--- config.mk ---
export PLATFORM = asap7
export DESIGN_NAME = riscv_dram_latency_ctrl
export DESIGN_NICKNAME = d
export VERILOG_FILES = /design/src/rtl/riscv_dram_pkg.sv /design/src/rtl/riscv_dram_refresh_timer.sv /design/src/rtl/riscv_dram_latency_ctrl.sv
export SDC_FILE = /design/constraint.sdc
export NUM_CORES = 1
export LEC_CHECK = 0
export ABC_CLOCK_PERIOD_IN_PS = 170
export BUFFER_PORTS_ARGS = -buffer_cell BUFx4_ASAP7_75t_R
export CAP_MARGIN = 20
export CORE_MARGIN = 1
export CORE_UTILIZATION = 30
export CORNER = TC
export DETAILED_ROUTE_END_ITERATION = 7
export PLACE_DENSITY = 0.48
export SYNTH_ARGS = -nofsm -noshare
export SYNTH_HDL_FRONTEND = slang
export SYNTH_SLANG_ARGS = --single-unit
export TNS_END_PERCENT = 20
--- constraint.sdc ---
# times in ps, capacitances in fF
create_clock -name clk -period 170 [get_ports clk]
set_clock_uncertainty 10 [all_clocks]
set_input_delay 25.5 -clock clk [delete_from_list [all_inputs] [get_ports clk]]
set_output_delay 25.5 -clock clk [all_outputs]
set_load 3 [all_outputs]
--- src/rtl/riscv_dram_pkg.sv ---
// Shared definitions for the DRAM latency controller: state encoding,
// default latency/refresh constants and small elaboration-time helpers.
package riscv_dram_pkg;

  typedef enum logic [1:0] {
    ST_IDLE    = 2'd0,
    ST_ACCESS  = 2'd1,
    ST_READY   = 2'd2,
    ST_REFRESH = 2'd3
  } dram_state_e;

  localparam int unsigned DEF_RD_LAT         = 4;
  localparam int unsigned DEF_WR_LAT         = 4;
  localparam int unsigned DEF_REFRESH_PERIOD = 0;
  localparam int unsigned DEF_REFRESH_CYCLES = 8;

  function automatic int unsigned max3(input int unsigned a, input int unsigned b,
                                       input int unsigned c);
    int unsigned m;
    m = (a > b) ? a : b;
    return (m > c) ? m : c;
  endfunction

  // Bits needed to hold 0..m-1, never narrower than one bit.
  function automatic int unsigned cnt_width(input int unsigned m);
    return (m <= 1) ? 1 : $clog2(m);
  endfunction

endpackage

--- src/rtl/riscv_dram_refresh_timer.sv ---
// Free-running refresh timer with a single-entry pending flag. A further
// expiry while a refresh is already pending is absorbed, not queued.
module riscv_dram_refresh_timer
  import riscv_dram_pkg::*;
#(
  parameter int unsigned PERIOD = DEF_REFRESH_PERIOD
)(
  input  logic clk,
  input  logic rst,
  input  logic clear,
  output logic pending
);

  generate
    if (PERIOD == 0) begin : g_off
      // Refresh disabled: no state, pending never rises.
      logic unused_in;
      assign unused_in = ^{clk, rst, clear};
      assign pending   = 1'b0;
    end else begin : g_on
      localparam int unsigned TMR_W = cnt_width(PERIOD);

      logic [TMR_W-1:0] tmr_q, tmr_d;
      logic             pending_q, pending_d;
      logic             expire;

      // Wrap the timer every PERIOD cycles; an expiry arriving on the clear
      // edge still registers so that period is not lost.
      always_comb begin
        expire    = (tmr_q == TMR_W'(PERIOD - 1));
        tmr_d     = expire ? '0 : tmr_q + 1'b1;
        pending_d = pending_q;
        if (clear)  pending_d = 1'b0;
        if (expire) pending_d = 1'b1;
      end

      // Timer and pending flag registers.
      always_ff @(posedge clk or negedge rst) begin
        if (!rst) begin
          tmr_q     <= '0;
          pending_q <= 1'b0;
        end else begin
          tmr_q     <= tmr_d;
          pending_q <= pending_d;
        end
      end

      assign pending = pending_q;
    end
  endgenerate

endmodule

--- src/rtl/riscv_dram_latency_ctrl.sv ---
// Fixed-latency DRAM access model: holds the requester for RD_LAT/WR_LAT
// cycles, returns a one-cycle mem_ready pulse, and slots periodic refresh
// stalls in between accesses.
module riscv_dram_latency_ctrl
  import riscv_dram_pkg::*;
#(
  parameter int unsigned RD_LAT         = DEF_RD_LAT,
  parameter int unsigned WR_LAT         = DEF_WR_LAT,
  parameter int unsigned REFRESH_PERIOD = DEF_REFRESH_PERIOD,
  parameter int unsigned REFRESH_CYCLES = DEF_REFRESH_CYCLES
)(
  input  logic clk,
  input  logic rst,
  input  logic wren,
  input  logic rden,
  output logic mem_ready,
  output logic mem_busy,
  output logic refresh_active
);

  localparam int unsigned CNT_W = cnt_width(max3(RD_LAT, WR_LAT, REFRESH_CYCLES));

  typedef logic [CNT_W-1:0] cnt_t;

  localparam cnt_t RD_LOAD  = cnt_t'(RD_LAT - 1);
  localparam cnt_t WR_LOAD  = cnt_t'(WR_LAT - 1);
  localparam cnt_t REF_LOAD = cnt_t'(REFRESH_CYCLES - 1);

  dram_state_e state_q, state_d;
  cnt_t        cnt_q, cnt_d;
  logic        mem_ready_q, mem_ready_d;
  logic        ref_pending;
  logic        ref_clear;

  riscv_dram_refresh_timer #(
    .PERIOD (REFRESH_PERIOD)
  ) u_refresh_timer (
    .clk     (clk),
    .rst     (rst),
    .clear   (ref_clear),
    .pending (ref_pending)
  );

  // Next-state logic. The latency of the accepted op is captured in the
  // counter at sampling time, so later changes of wren/rden cannot alter
  // it; only dropping both aborts. LAT=1 loads 0 and spends a single cycle
  // in ACCESS, which keeps ready at edge k+LAT for every latency.
  always_comb begin
    state_d   = state_q;
    cnt_d     = cnt_q;
    ref_clear = 1'b0;
    case (state_q)
      ST_IDLE: begin
        if (ref_pending) begin
          state_d   = ST_REFRESH;
          cnt_d     = REF_LOAD;
          ref_clear = 1'b1;
        end else if (wren) begin
          state_d = ST_ACCESS;
          cnt_d   = WR_LOAD;
        end else if (rden) begin
          state_d = ST_ACCESS;
          cnt_d   = RD_LOAD;
        end
      end
      ST_ACCESS: begin
        if (!(wren || rden)) begin
          state_d = ST_IDLE;
          cnt_d   = '0;
        end else if (cnt_q == '0) begin
          state_d = ST_READY;
        end else begin
          cnt_d = cnt_q - 1'b1;
        end
      end
      ST_READY: begin
        state_d = ST_IDLE;
      end
      ST_REFRESH: begin
        if (cnt_q == '0) state_d = ST_IDLE;
        else             cnt_d   = cnt_q - 1'b1;
      end
      default: begin
        state_d = ST_IDLE;
        cnt_d   = '0;
      end
    endcase
    mem_ready_d = (state_d == ST_READY);
  end

  // State, counter and ready-pulse registers.
  always_ff @(posedge clk or negedge rst) begin
    if (!rst) begin
      state_q     <= ST_IDLE;
      cnt_q       <= '0;
      mem_ready_q <= 1'b0;
    end else begin
      state_q     <= state_d;
      cnt_q       <= cnt_d;
      mem_ready_q <= mem_ready_d;
    end
  end

  assign mem_ready      = mem_ready_q;
  assign mem_busy       = (state_q != ST_IDLE);
  assign refresh_active = (state_q == ST_REFRESH);

endmodule

# == Word-level counts from Yosys, hierarchy flattened ==
# Index checks and enable logic that the tools add are counted.
# word_totals
register_bits,6
output_inout_bits,3
# op_classes
n_addsub,1
n_reduce_logical,6
eq_ne,5
muxes,11
# ops
cell,n
3-bit two-way mux,4
2-bit two-way mux,5
3-bit one-hot mux with 3 select lines,1
2-bit one-hot mux with 4 select lines,1
2-bit equality test (second input constant),3
3-bit logical NOT,1
3-bit inequality test (second input constant),1
3-bit nonzero test,1
3-bit by 1-bit subtractor with 3-bit output (second input constant),1
2-bit by 1-bit equality test with 1-bit output (second input constant),1
2-bit logical NOT,1
2-bit AND reduction,1
2-bit nonzero test,1
1-bit logical OR,1

# == Depth between registers and ports, before layout ==
# Gate-level depths: netlist of run 1.
# logic_depth
depth_word,5
ltp_mapped,4

# == Hierarchy ==
# From an unflattened synthesis of run 1, not the netlist that was laid out.
# hier_totals
hier_cells,42
area_unflattened_um2,5.570
# modules_own_cells
mod,area_per_inst_um2,cells_per_inst,n_inst
riscv_dram_latency_ctrl,5.453,40,1
riscv_dram_refresh_timer,0.117,2,1

# == Worst setup path before layout of run 1 ==
# No wires, ideal clock.
# synth_path
path_kind,register to register
start,register cnt_q[0]
end,register state_q[0]
path_stages_with_launch,4
setup_slack_ps,-27.4
setup_ps,19.6
n_path_buf,0
arrival_ps,167.8
synth_period_minus_slack_ps,197.4
cell_sequence,DFFASRHQNx1 > NAND3x2 > OR2x2 > OA211x2
# synth_between
elab_chain_len,4
# synth_rtl
element,line_no,text
"start, declared",riscv_dram_latency_ctrl.sv:30,"cnt_t cnt_q, cnt_d;"
"start signal, assigned",riscv_dram_latency_ctrl.sv:99,cnt_q <= cnt_d;
3-bit logical NOT (*),"riscv_dram_latency_ctrl.sv:70, riscv_dram_latency_ctrl.sv:80",
2-bit two-way mux,riscv_dram_latency_ctrl.sv:70,end else if (cnt_q == '0) begin
2-bit two-way mux,riscv_dram_latency_ctrl.sv:67,if (!(wren || rden)) begin
2-bit one-hot mux with 4 select lines (*),riscv_dram_latency_ctrl.sv:52,case (state_q)
via state_d[0],riscv_dram_latency_ctrl.sv:29,"dram_state_e state_q, state_d;"
"end signal, assigned",riscv_dram_latency_ctrl.sv:98,state_q <= state_d;
"end, declared",riscv_dram_latency_ctrl.sv:29,
# Mark *: on every way through the listed nets, which the timed path passes. The rest lies on a longest branch.
# A chain may end at the register's enable or synchronous reset.

# == Worst setup path in the final report of run 1 ==
# layout_path
start,register state_q[1]
end,output mem_busy
# layout_between
elab_chain_len,1
# layout_rtl
element,line_no,text
2-bit nonzero test,riscv_dram_latency_ctrl.sv:105,assign mem_busy = (state_q != ST_IDLE);
"end, declared",riscv_dram_latency_ctrl.sv:17,"output logic mem_busy,"
# Every way passes these cells.

==> results.json, run 1 <==
{
  "power_density_nw_per_um2": 35300,
  "synth_cell_type_count": 17,
  "gp_congestion": 0.458,
  "first_iter_violations": 1,
  "violations": "negative setup slack",
  "r2r-end": "cnt_q[2]",
  "cp_slowest_cell": "DFFASRHQNx1",
  "yosys_most_used_dff": "DFFASRHQNx1",
  "end_kind": "primary output",
  "crit_family": "flip-flops",
  "grt_pass1_wl_um": 161,
  "final.setup.tns_ps": -118,
  "wl_m2_um": 32,
  "root_buffer": "BUFx2",
  "fmax_mhz": 5070,
  "die_y_um": 6.19,
  "ys_seq_elements": 6,
  "coreArea_um2": 16.8,
  "syn_area_um2": 5.26,
  "drc": 0,
  "worstSetupStartpointType": "flop",
  "worstPathArrival_ps": 162,
  "fin_crit_sh_pct": 116,
  "portBuffers": 6,
  "clk_pin_slew_ps": 13,
  "peakVddDrop_mv": 8.03,
  "htree_num_levels": 1,
  "initial_core_util_pct": 31.3,
  "final_common_cell": "BUFx3",
  "wl_m3_um": 45,
  "min_period_ps": 197,
  "io_pins": 7,
  "finalHoldViolations": 0,
  "syn_to_final_growth_pct": 53.2,
  "drtAntennaViolNets": 0,
  "track_usage_pct": 3.72,
  "avgSynthCellArea_um2": 0.159,
  "hp-class": "in2async",
  "cp.depth": 3,
  "final_cell_mix": "BUFx3, DFFASRHQNx1, TIEHIx1, BUFx2, BUFx4",
  "die_area_um2": 38.3,
  "r2r_start": "state_q[1]",
  "grt_max_degree": 10,
  "dp_slack_ps": -16.7,
  "cts_tree": "done",
  "dp_hpwl_um": 70.7,
  "clock_latency_ps": 36,
  "slew_headroom_pct": 80.8,
  "fin_ws_ps": -27.3,
  "antenna_cells": 0,
  "async_flop_share_pct": 100,
  "vias": 366,
  "ys_warn_count": 1,
  "wire_per_inst_um": 1.04,
  "timing_worst_setup_path_type": "reg2out",
  "cellLeakagePower_uw": 0.00565,
  "clock_path_buffers": 2,
  "maxCapViolations": 0,
  "die_x_um": 6.19,
  "r2r_setup_slack_ps": -20,
  "cts.sinks": 6,
  "rsz0062_at_grt": "true",
  "crit_buf_inv": 2,
  "globalRouteOverflowTotal": 0,
  "crit_required_ps": 135,
  "drv_slew": 0,
  "numCtsBuffers": 3,
  "postSynthCellCount": 33,
  "setup_viol": 7,
  "viasPerCell": 4.31,
  "drt_wl_total_um": 88,
  "outcome": "complete, but fails checks",
  "drive_above_1_share_pct": 54.5,
  "rows": 15,
  "nets": 61,
  "tightest_slew_ps": 61.6,
  "routed-wl-m4_um": 6,
  "grt_pass1_vias": 382,
  "ys_seq_area_share_pct": 43.2,
  "drtPass1Iterations": 2,
  "worstPathCellList": "BUFx3 -> NAND2x2 -> BUFx6f",
  "rr_worst_depth": 4,
  "critical_path.max_fanout": 4,
  "max_stage_delay_ps": 62
}
[synthesized netlist by cell type (2+ instances only)]
cell type / number / area (um^2)
DFFASRHQNx1: 6 / 2.27
INVx1: 2 / 0.0875
BUFx6f: 2 / 0.292
AND2x2: 2 / 0.175
AOI21x1: 2 / 0.233
NOR2x1: 4 / 0.350
AO21x1: 2 / 0.175
NAND2x1: 4 / 0.350
[sequential cells by signal, indices dropped and copies added, names as in the netlist]
register,cells
cnt_q,3
state_q,2
mem_ready,1
[area by class of cell]
class / count / area, um^2
Fill cell: 108 / 8.78
Clock buffer: 3 / 0.219
Multi-Input combinational cell: 22 / 2.74
Sequential cell: 6 / 2.27
Timing Repair Buffer: 16 / 1.60
Tap cell: 30 / 0.875
Tie cell: 6 / 0.262
Inverter: 2 / 0.0875
[kinds of logic (layout without fill, tap and decap cells)]
logic type	after synthesis	after routing	synth area share (%)
other	1	6	0.831
AO/OA/AOI/OAI	9	9	19.4
buffers and inverters	4	21	7.20
flip-flops	6	6	43.2
AND/OR/NAND/NOR	13	13	29.4
[worst max-delay path by stage]
stage / startpoint / to / slack (ps)
6_report: state_q[1] / mem_busy / -27
4_1_cts: state_q[1] / mem_busy / -30
5_1_grt: state_q[1] / mem_busy / -34
3_5_place_dp: cnt_q[0] / cnt_q[1] / -17
2_1_floorplan: cnt_q[1] / state_q[0] / -23
3_3_place_gp: cnt_q[0] / cnt_q[2] / -16
[through the flow]
| stage | hold slack (ps) | area (um^2) | power [uW] | instances | util [%] |
|---|---|---|---|---|---|
| 4_1_cts | 10.1 | 8.00 | 283 | 85 | 47.5 |
| 3_3_place_gp | 15.6 | 7.26 | 232 | 78 | 43.1 |
| 2_1_floorplan | -5.66 | 5.48 | 193 | 38 | - |
| 5_1_grt | 9.70 | 8.06 | 296 | 85 | 47.9 |
| 6_report | 10.2 | 8.06 | 285 | 85 | 47.9 |
| 3_5_place_dp | 15.8 | 7.26 | 233 | 78 | 43.1 |
[metal layers]
| metal | GRT usage [%] | vias to the layer above | share of wire, % |
|---|---|---|---|
| M7 | 0 | - | 0 |
| M6 | 0 | 0 | 0 |
| M5 | 2.52 | 0 | 4.5 |
| M4 | 1.76 | 5 | 6.8 |
| M3 | 7.05 | 14 | 51 |
| M2 | 7.13 | 200 | 36 |
| M1 | - | 147 | - |
[worst min-delay path, delay by kind of cell]
kind	cells	cell delay, ps
buffers and inverters	3	59
[power breakdown]
group / leakage [uW] / switching (uW) / total, uW / internal [uW]
logic: 0.00446 / 85.2 / 179 / 93.5
registers: 0.000984 / 13.5 / 73.4 / 59.9
clock network: 0.000205 / 14.9 / 32.8 / 17.9
total: 0.00565 / 114 / 285 / 171
[repair_timing]
| item | 4_1_cts | 5_1_grt |
|---|---|---|
| hold buffers | 2 | 0 |
| endpoints found under the setup margin | 7 | 7 |
| endpoints found under the hold margin | 6 | 0 |
| pin swaps | 3 | 2 |
| gates resized for setup | 6 | 1 |
| setup buffers | 2 | 0 |
No activity file was read; power rests on OpenSTA's default activity.
==> run 2: changes to the inputs <==
- CORE_AREA: default -> 1 1 5.1 5.3
- CORE_MARGIN: 1 -> default
- CORE_UTILIZATION: 30 -> default
- DIE_AREA: default -> 0 0 6.1 6.3
- PLACE_DENSITY: 0.48 -> 0.51
==> run 2 against run 1 <==
Net effect:
- the flow still finishes with violations (negative setup slack)
- die area is 0.36% higher
- first-iteration DRC count rose to 10 times the previous value
- fmax rose by 0.83%
- count of clock-buffer cells in the layout did not move
- power increased by 4.7%
- core utilization up 2.3 points
- critical path depth stayed put
- sequential share of layout area decreased by 0.60 points
- sequential cell count stayed put
- register-to-register slack improved by 4 ps
- setup slack improved by 1.6 ps
- largest power group unchanged
- highest routed layer unchanged
==> results.json, run 2 (synthesis results as in run 1) <==
{
  "critical_path.max_fanout": 2,
  "die_area_um2": 38.4,
  "largest_register_ffs": 3,
  "io_pins": 7,
  "finalInstanceArea_um2": 8.24,
  "clock_path_buffers": 2,
  "portBuffers": 6,
  "maxCapViolations": 0,
  "final_cell_mix": "BUFx3, DFFASRHQNx1, TIEHIx1, BUFx2, BUFx4",
  "r2r_start": "cnt_q[0]",
  "crit_path_start": "state_q[1]",
  "violations": "negative setup slack",
  "fin_ws_ps": -25.7,
  "hp-class": "in2async",
  "track_usage_pct": 3.51,
  "grt_pass1_wl_um": 167,
  "end_kind": "primary output",
  "antenna_cells": 0,
  "crit_required_ps": 135,
  "grt_pass1_vias": 386,
  "drtAntennaViolNets": 0,
  "outcome": "complete, but fails checks",
  "top_layer": "M5",
  "grt_max_degree": 7,
  "drive_above_1_share_pct": 54.4,
  "vias": 370,
  "rsz0062_at_grt": "true",
  "min_period_ps": 196,
  "peakVddDrop_mv": 7.46,
  "first_iter_violations": 10,
  "placed_area_um2": 7.38,
  "drv_slew": 0,
  "regMostFlops": "cnt_q",
  "nets": 63,
  "wl_m3_um": 47,
  "final_common_cell": "BUFx3",
  "syn_to_final_growth_pct": 56.5,
  "gp_congestion": 0.458,
  "dp_hpwl_um": 77.9,
  "htree_num_levels": 1,
  "initial_core_util_pct": 32.1,
  "final.setup.tns_ps": -120,
  "fin_crit_sh_pct": 115,
  "r2r-end": "cnt_q[1]",
  "drtPass1Iterations": 3,
  "crit_end": "refresh_active",
  "drc": 0,
  "numCtsBuffers": 3,
  "cts.sinks": 6,
  "power_density_nw_per_um2": 36200,
  "r2r_setup_slack_ps": -16,
  "die_y_um": 6.30,
  "fmax_mhz": 5110,
  "finalHoldViolations": 0,
  "cts_tree": "done",
  "clk_pin_slew_ps": 13,
  "coreArea_um2": 16.4,
  "clock_latency_ps": 36,
  "die_x_um": 6.10,
  "tightest_slew_ps": 57.8,
  "routed-wl-m4_um": 5,
  "root_buffer": "BUFx2",
  "slew_headroom_pct": 81.9,
  "viasPerCell": 4.25,
  "timing_worst_setup_path_type": "reg2out",
  "power.total_uw": 298,
  "drt_wl_total_um": 91,
  "worstSetupStartpointType": "flop",
  "wl_m2_um": 36,
  "wire_per_inst_um": 1.05,
  "rr_worst_depth": 4,
  "globalRouteOverflowTotal": 0,
  "rows": 15,
  "setup_viol": 7,
  "cellLeakagePower_uw": 0.00587,
  "worstPathArrival_ps": 160
}
==> run 2: changes by cell type in the layout (fill, tap and decap cells not counted) <==
| cell | before | now |
|---|---|---|
| BUFx3 | 7 | 9 |
| AND2x2 | 2 | 1 |
| AND2x4 | 0 | 1 |
| NAND2x1 | 2 | 3 |
| NAND2x2 | 2 | 1 |
==> run 2: cell type report <==
| class | instances | area [um^2] |
|---|---|---|
| clock buffer | 3 | 0.219 |
| multi-input combinational | 22 | 2.74 |
| timing repair buffer | 18 | 1.78 |
| fill | 85 | 8.16 |
| inverter | 2 | 0.0875 |
| sequential | 6 | 2.27 |
| tie | 6 | 0.262 |
| tap | 30 | 0.875 |
==> run 2: worst min-delay path by stage <==
stage	to	slack, ps	cells past startpoint
2_1_floorplan	cnt_q[0]	-6	0
3_3_place_gp	cnt_q[0]	16	1
3_5_place_dp	cnt_q[0]	16	1
4_1_cts	cnt_q[0]	11	3
5_1_grt	cnt_q[0]	12	3
6_report	cnt_q[0]	10	3
==> run 2: where the power goes <==
group	total, uW	internal [uW]	switching [uW]	leakage, uW
logic	191	104	86.9	0.00468
registers	74.0	59.9	14.2	0.000984
clock network	32.8	17.9	14.9	0.000205
total	298	182	116	0.00587
==> run 2: what timing repair did <==
item | 4_1_cts | 5_1_grt
setup buffers | 2 | 0
cloned | 0 | 0
resized for setup | 8 | 0
pin swaps | 7 | 1
endpoints found under the hold margin | 6 | 0
endpoints found under the setup margin | 7 | 7
hold buffers | 2 | 0
==> run 2: stage by stage <==
step           instances  hold WS [ps]  util [%]  worst slack (ps)
2_1_floorplan         38         -5.66         -             -22.6
3_3_place_gp          80          15.8      45.0             -15.6
3_5_place_dp          80          16.0      45.0             -17.7
4_1_cts               87          11.3      50.2             -26.5
5_1_grt               87          11.6      50.2             -31.7
6_report              87          10.4      50.2             -25.7
==> run 2: metal layers <==
| layer | up-vias | track usage (%) |
|---|---|---|
| M1 | 150 | - |
| M2 | 205 | 7.76 |
| M3 | 11 | 6.35 |
| M4 | 4 | 2.18 |
| M5 | 0 | 1.09 |
| M6 | 0 | 0 |
| M7 | - | 0 |
==> run 2: critical path, stage by stage (launching register included) <==
cell and delay (ps):
DFFASRHQNx1 63, BUFx3 29, NOR2x2 13, BUFx6f 18
==> run 3: changes to the inputs <==
- CTS_BUF_LIST: default -> BUFx16f_ASAP7_75t_R
==> run 3 against run 2 <==
Net effect:
- the flow still finishes with violations (negative setup slack)
- sequential power barely moved
- via count rose by 4.1%
- critical path depth is the same
- global-route usage increased by 0.38 points
- clock power increased to 4.5 times the previous value
- hold slack better by 3.9 ps
- critical path type unchanged
- wire length rose by 4.4%
- setup slack improved by 3.4 ps
- cell count is the same
- count of clock-buffer cells in the layout did not move
- combinational power barely moved
- power rose by 37%
- critical endpoint unchanged
==> results.json, run 3 (synthesis results as in run 1) <==
{
  "outcome": "complete, but fails checks",
  "violations": "negative setup slack",
  "final_common_cell": "BUFx3",
  "end_kind": "primary output",
  "drtPass1Iterations": 2,
  "crit_path_start": "state_q[1]",
  "fin_ws_ps": -22.3,
  "finalInstanceArea_um2": 8.92,
  "globalRouteOverflowTotal": 0,
  "min_period_ps": 192,
  "multiInputGateArea_um2": 2.74,
  "fin_crit_sh_pct": 113,
  "die_area_um2": 38.4,
  "grt_pass1_vias": 393,
  "worstPathArrival_ps": 157,
  "drc": 0,
  "dp_hpwl_um": 77.9,
  "finalHoldViolations": 0,
  "power_density_nw_per_um2": 45800,
  "worstSetupStartpointType": "flop",
  "clock_power_share_pct": 35.9,
  "htree_num_levels": 1,
  "final_cells": 87,
  "largest_register_ffs": 3,
  "power.total_uw": 409,
  "peakVddDrop_mv": 11.8,
  "comb_power_share_pct": 45.9,
  "final_cell_mix": "BUFx3, DFFASRHQNx1, TIEHIx1, BUFx4",
  "drive_above_1_share_pct": 54.4,
  "global_route.usage.m2_pct": 8.16,
  "dp_slack_ps": -17.7,
  "seq_area_um2": 2.27,
  "drtAntennaViolNets": 0,
  "setup_viol": 7,
  "initial_core_util_pct": 32.1,
  "grt_pass1_wl_um": 173,
  "die_y_um": 6.30,
  "clk_pin_slew_ps": 7,
  "maxCapViolations": 0,
  "p_sw_share_pct": 30.8,
  "nets": 63,
  "gp_congestion": 0.458,
  "track_usage_pct": 3.89,
  "place_inst": 80,
  "crit_required_ps": 135,
  "cellLeakagePower_uw": 0.00710,
  "regMostFlops": "cnt_q",
  "root_buffer": "BUFx16f",
  "drt_wl_total_um": 95,
  "fmax_mhz": 5200,
  "globalRoutem3Util_pct": 6.43,
  "die_x_um": 6.10,
  "m4_usage_pct": 2.52,
  "syn_to_final_growth_pct": 69.5,
  "n_fill_cell": 79,
  "cts_tree": "done",
  "rows": 15,
  "grt_max_degree": 7,
  "critical_path.max_fanout": 2,
  "internal_power_uw": 283,
  "first_iter_violations": 7,
  "wire_per_inst_um": 1.09,
  "clock_path_buffers": 2,
  "timing_worst_setup_path_type": "reg2out",
  "slew_headroom_pct": 80.5,
  "coreArea_um2": 16.4,
  "numCtsBuffers": 3,
  "io_pins": 7,
  "vias": 385,
  "r2r_start": "state_q[1]",
  "portBuffers": 6,
  "power.share.sequential_pct": 18.2,
  "switchingPower_uw": 126,
  "placed_area_um2": 7.38,
  "drv_slew": 0,
  "viasPerCell": 4.43,
  "hp-class": "in2async",
  "rsz0062_at_grt": "true",
  "clock_latency_ps": 34,
  "cts.sinks": 6,
  "antenna_cells": 0,
  "tightest_slew_ps": 62.3,
  "hold_ws_ps": 14.4,
  "grt.busiest_layer": "M2"
}
## run 3: cell types whose count changed in the layout (fill, tap and decap cells not counted)
cell / delta
BUFx6f: -1
BUFx16f: +3
BUFx3: +1
BUFx2: -3
## run 3: critical path, stage by stage, from the launching register on
cell,delay (ps)
DFFASRHQNx1,61
BUFx3,29
NOR2x2,13
BUFx6f,18
## run 3: repair_timing
item                                   CTS  global route
hold buffers                             2             0
setup buffers                            2             0
gates resized for setup                  7             0
endpoints found under the hold margin    6             0
setup endpoints to repair                7             7
cloned                                   0             0
pin swaps                                7             0
## run 3: final timing paths
path	end	slack, ps	cells after the start
worst max-delay path	refresh_active	-22	3
worst min-delay path	cnt_q[1]	14	3
worst max register to register	cnt_q[0]	-16	4
worst min register to register	cnt_q[2]	76	2
max in group asynchronous	mem_ready	122	3
min in group clk	mem_ready	32	3
## run 3: power groups by stage
stage          Clock, uW  Sequential, uW  Combinational, uW
2_1_floorplan          0            80.6                112
3_3_place_gp           0            77.7                158
3_5_place_dp           0            78.0                158
4_1_cts              147            74.6                189
5_1_grt              150            75.5                196
6_report             147            74.3                188
## run 3: final cells by class
cell class / count / area share (%)
Multi-Input combinational cell: 22 / 30.7
Sequential cell: 6 / 25.5
Timing Repair Buffer: 18 / 19.3
Clock buffer: 3 / 10.8
Tap cell: 30 / 9.80
Tie cell: 6 / 2.94
Inverter: 2 / 0.980
## run 3: per-stage QoR
stage	TNS [ps]	util, %
after floorplan	-44.9	-
after global placement	-64.2	45.0
after detailed placement	-75.9	45.0
after CTS	-113	54.4
after global routing	-142	54.4
final	-110	54.4
## run 3: routing by layer
layer	routed length (um)	up-vias
M3	46	16
M1	-	150
M2	36	212
M4	7	7
M5	4	0
M6	0	0
M7	0	-
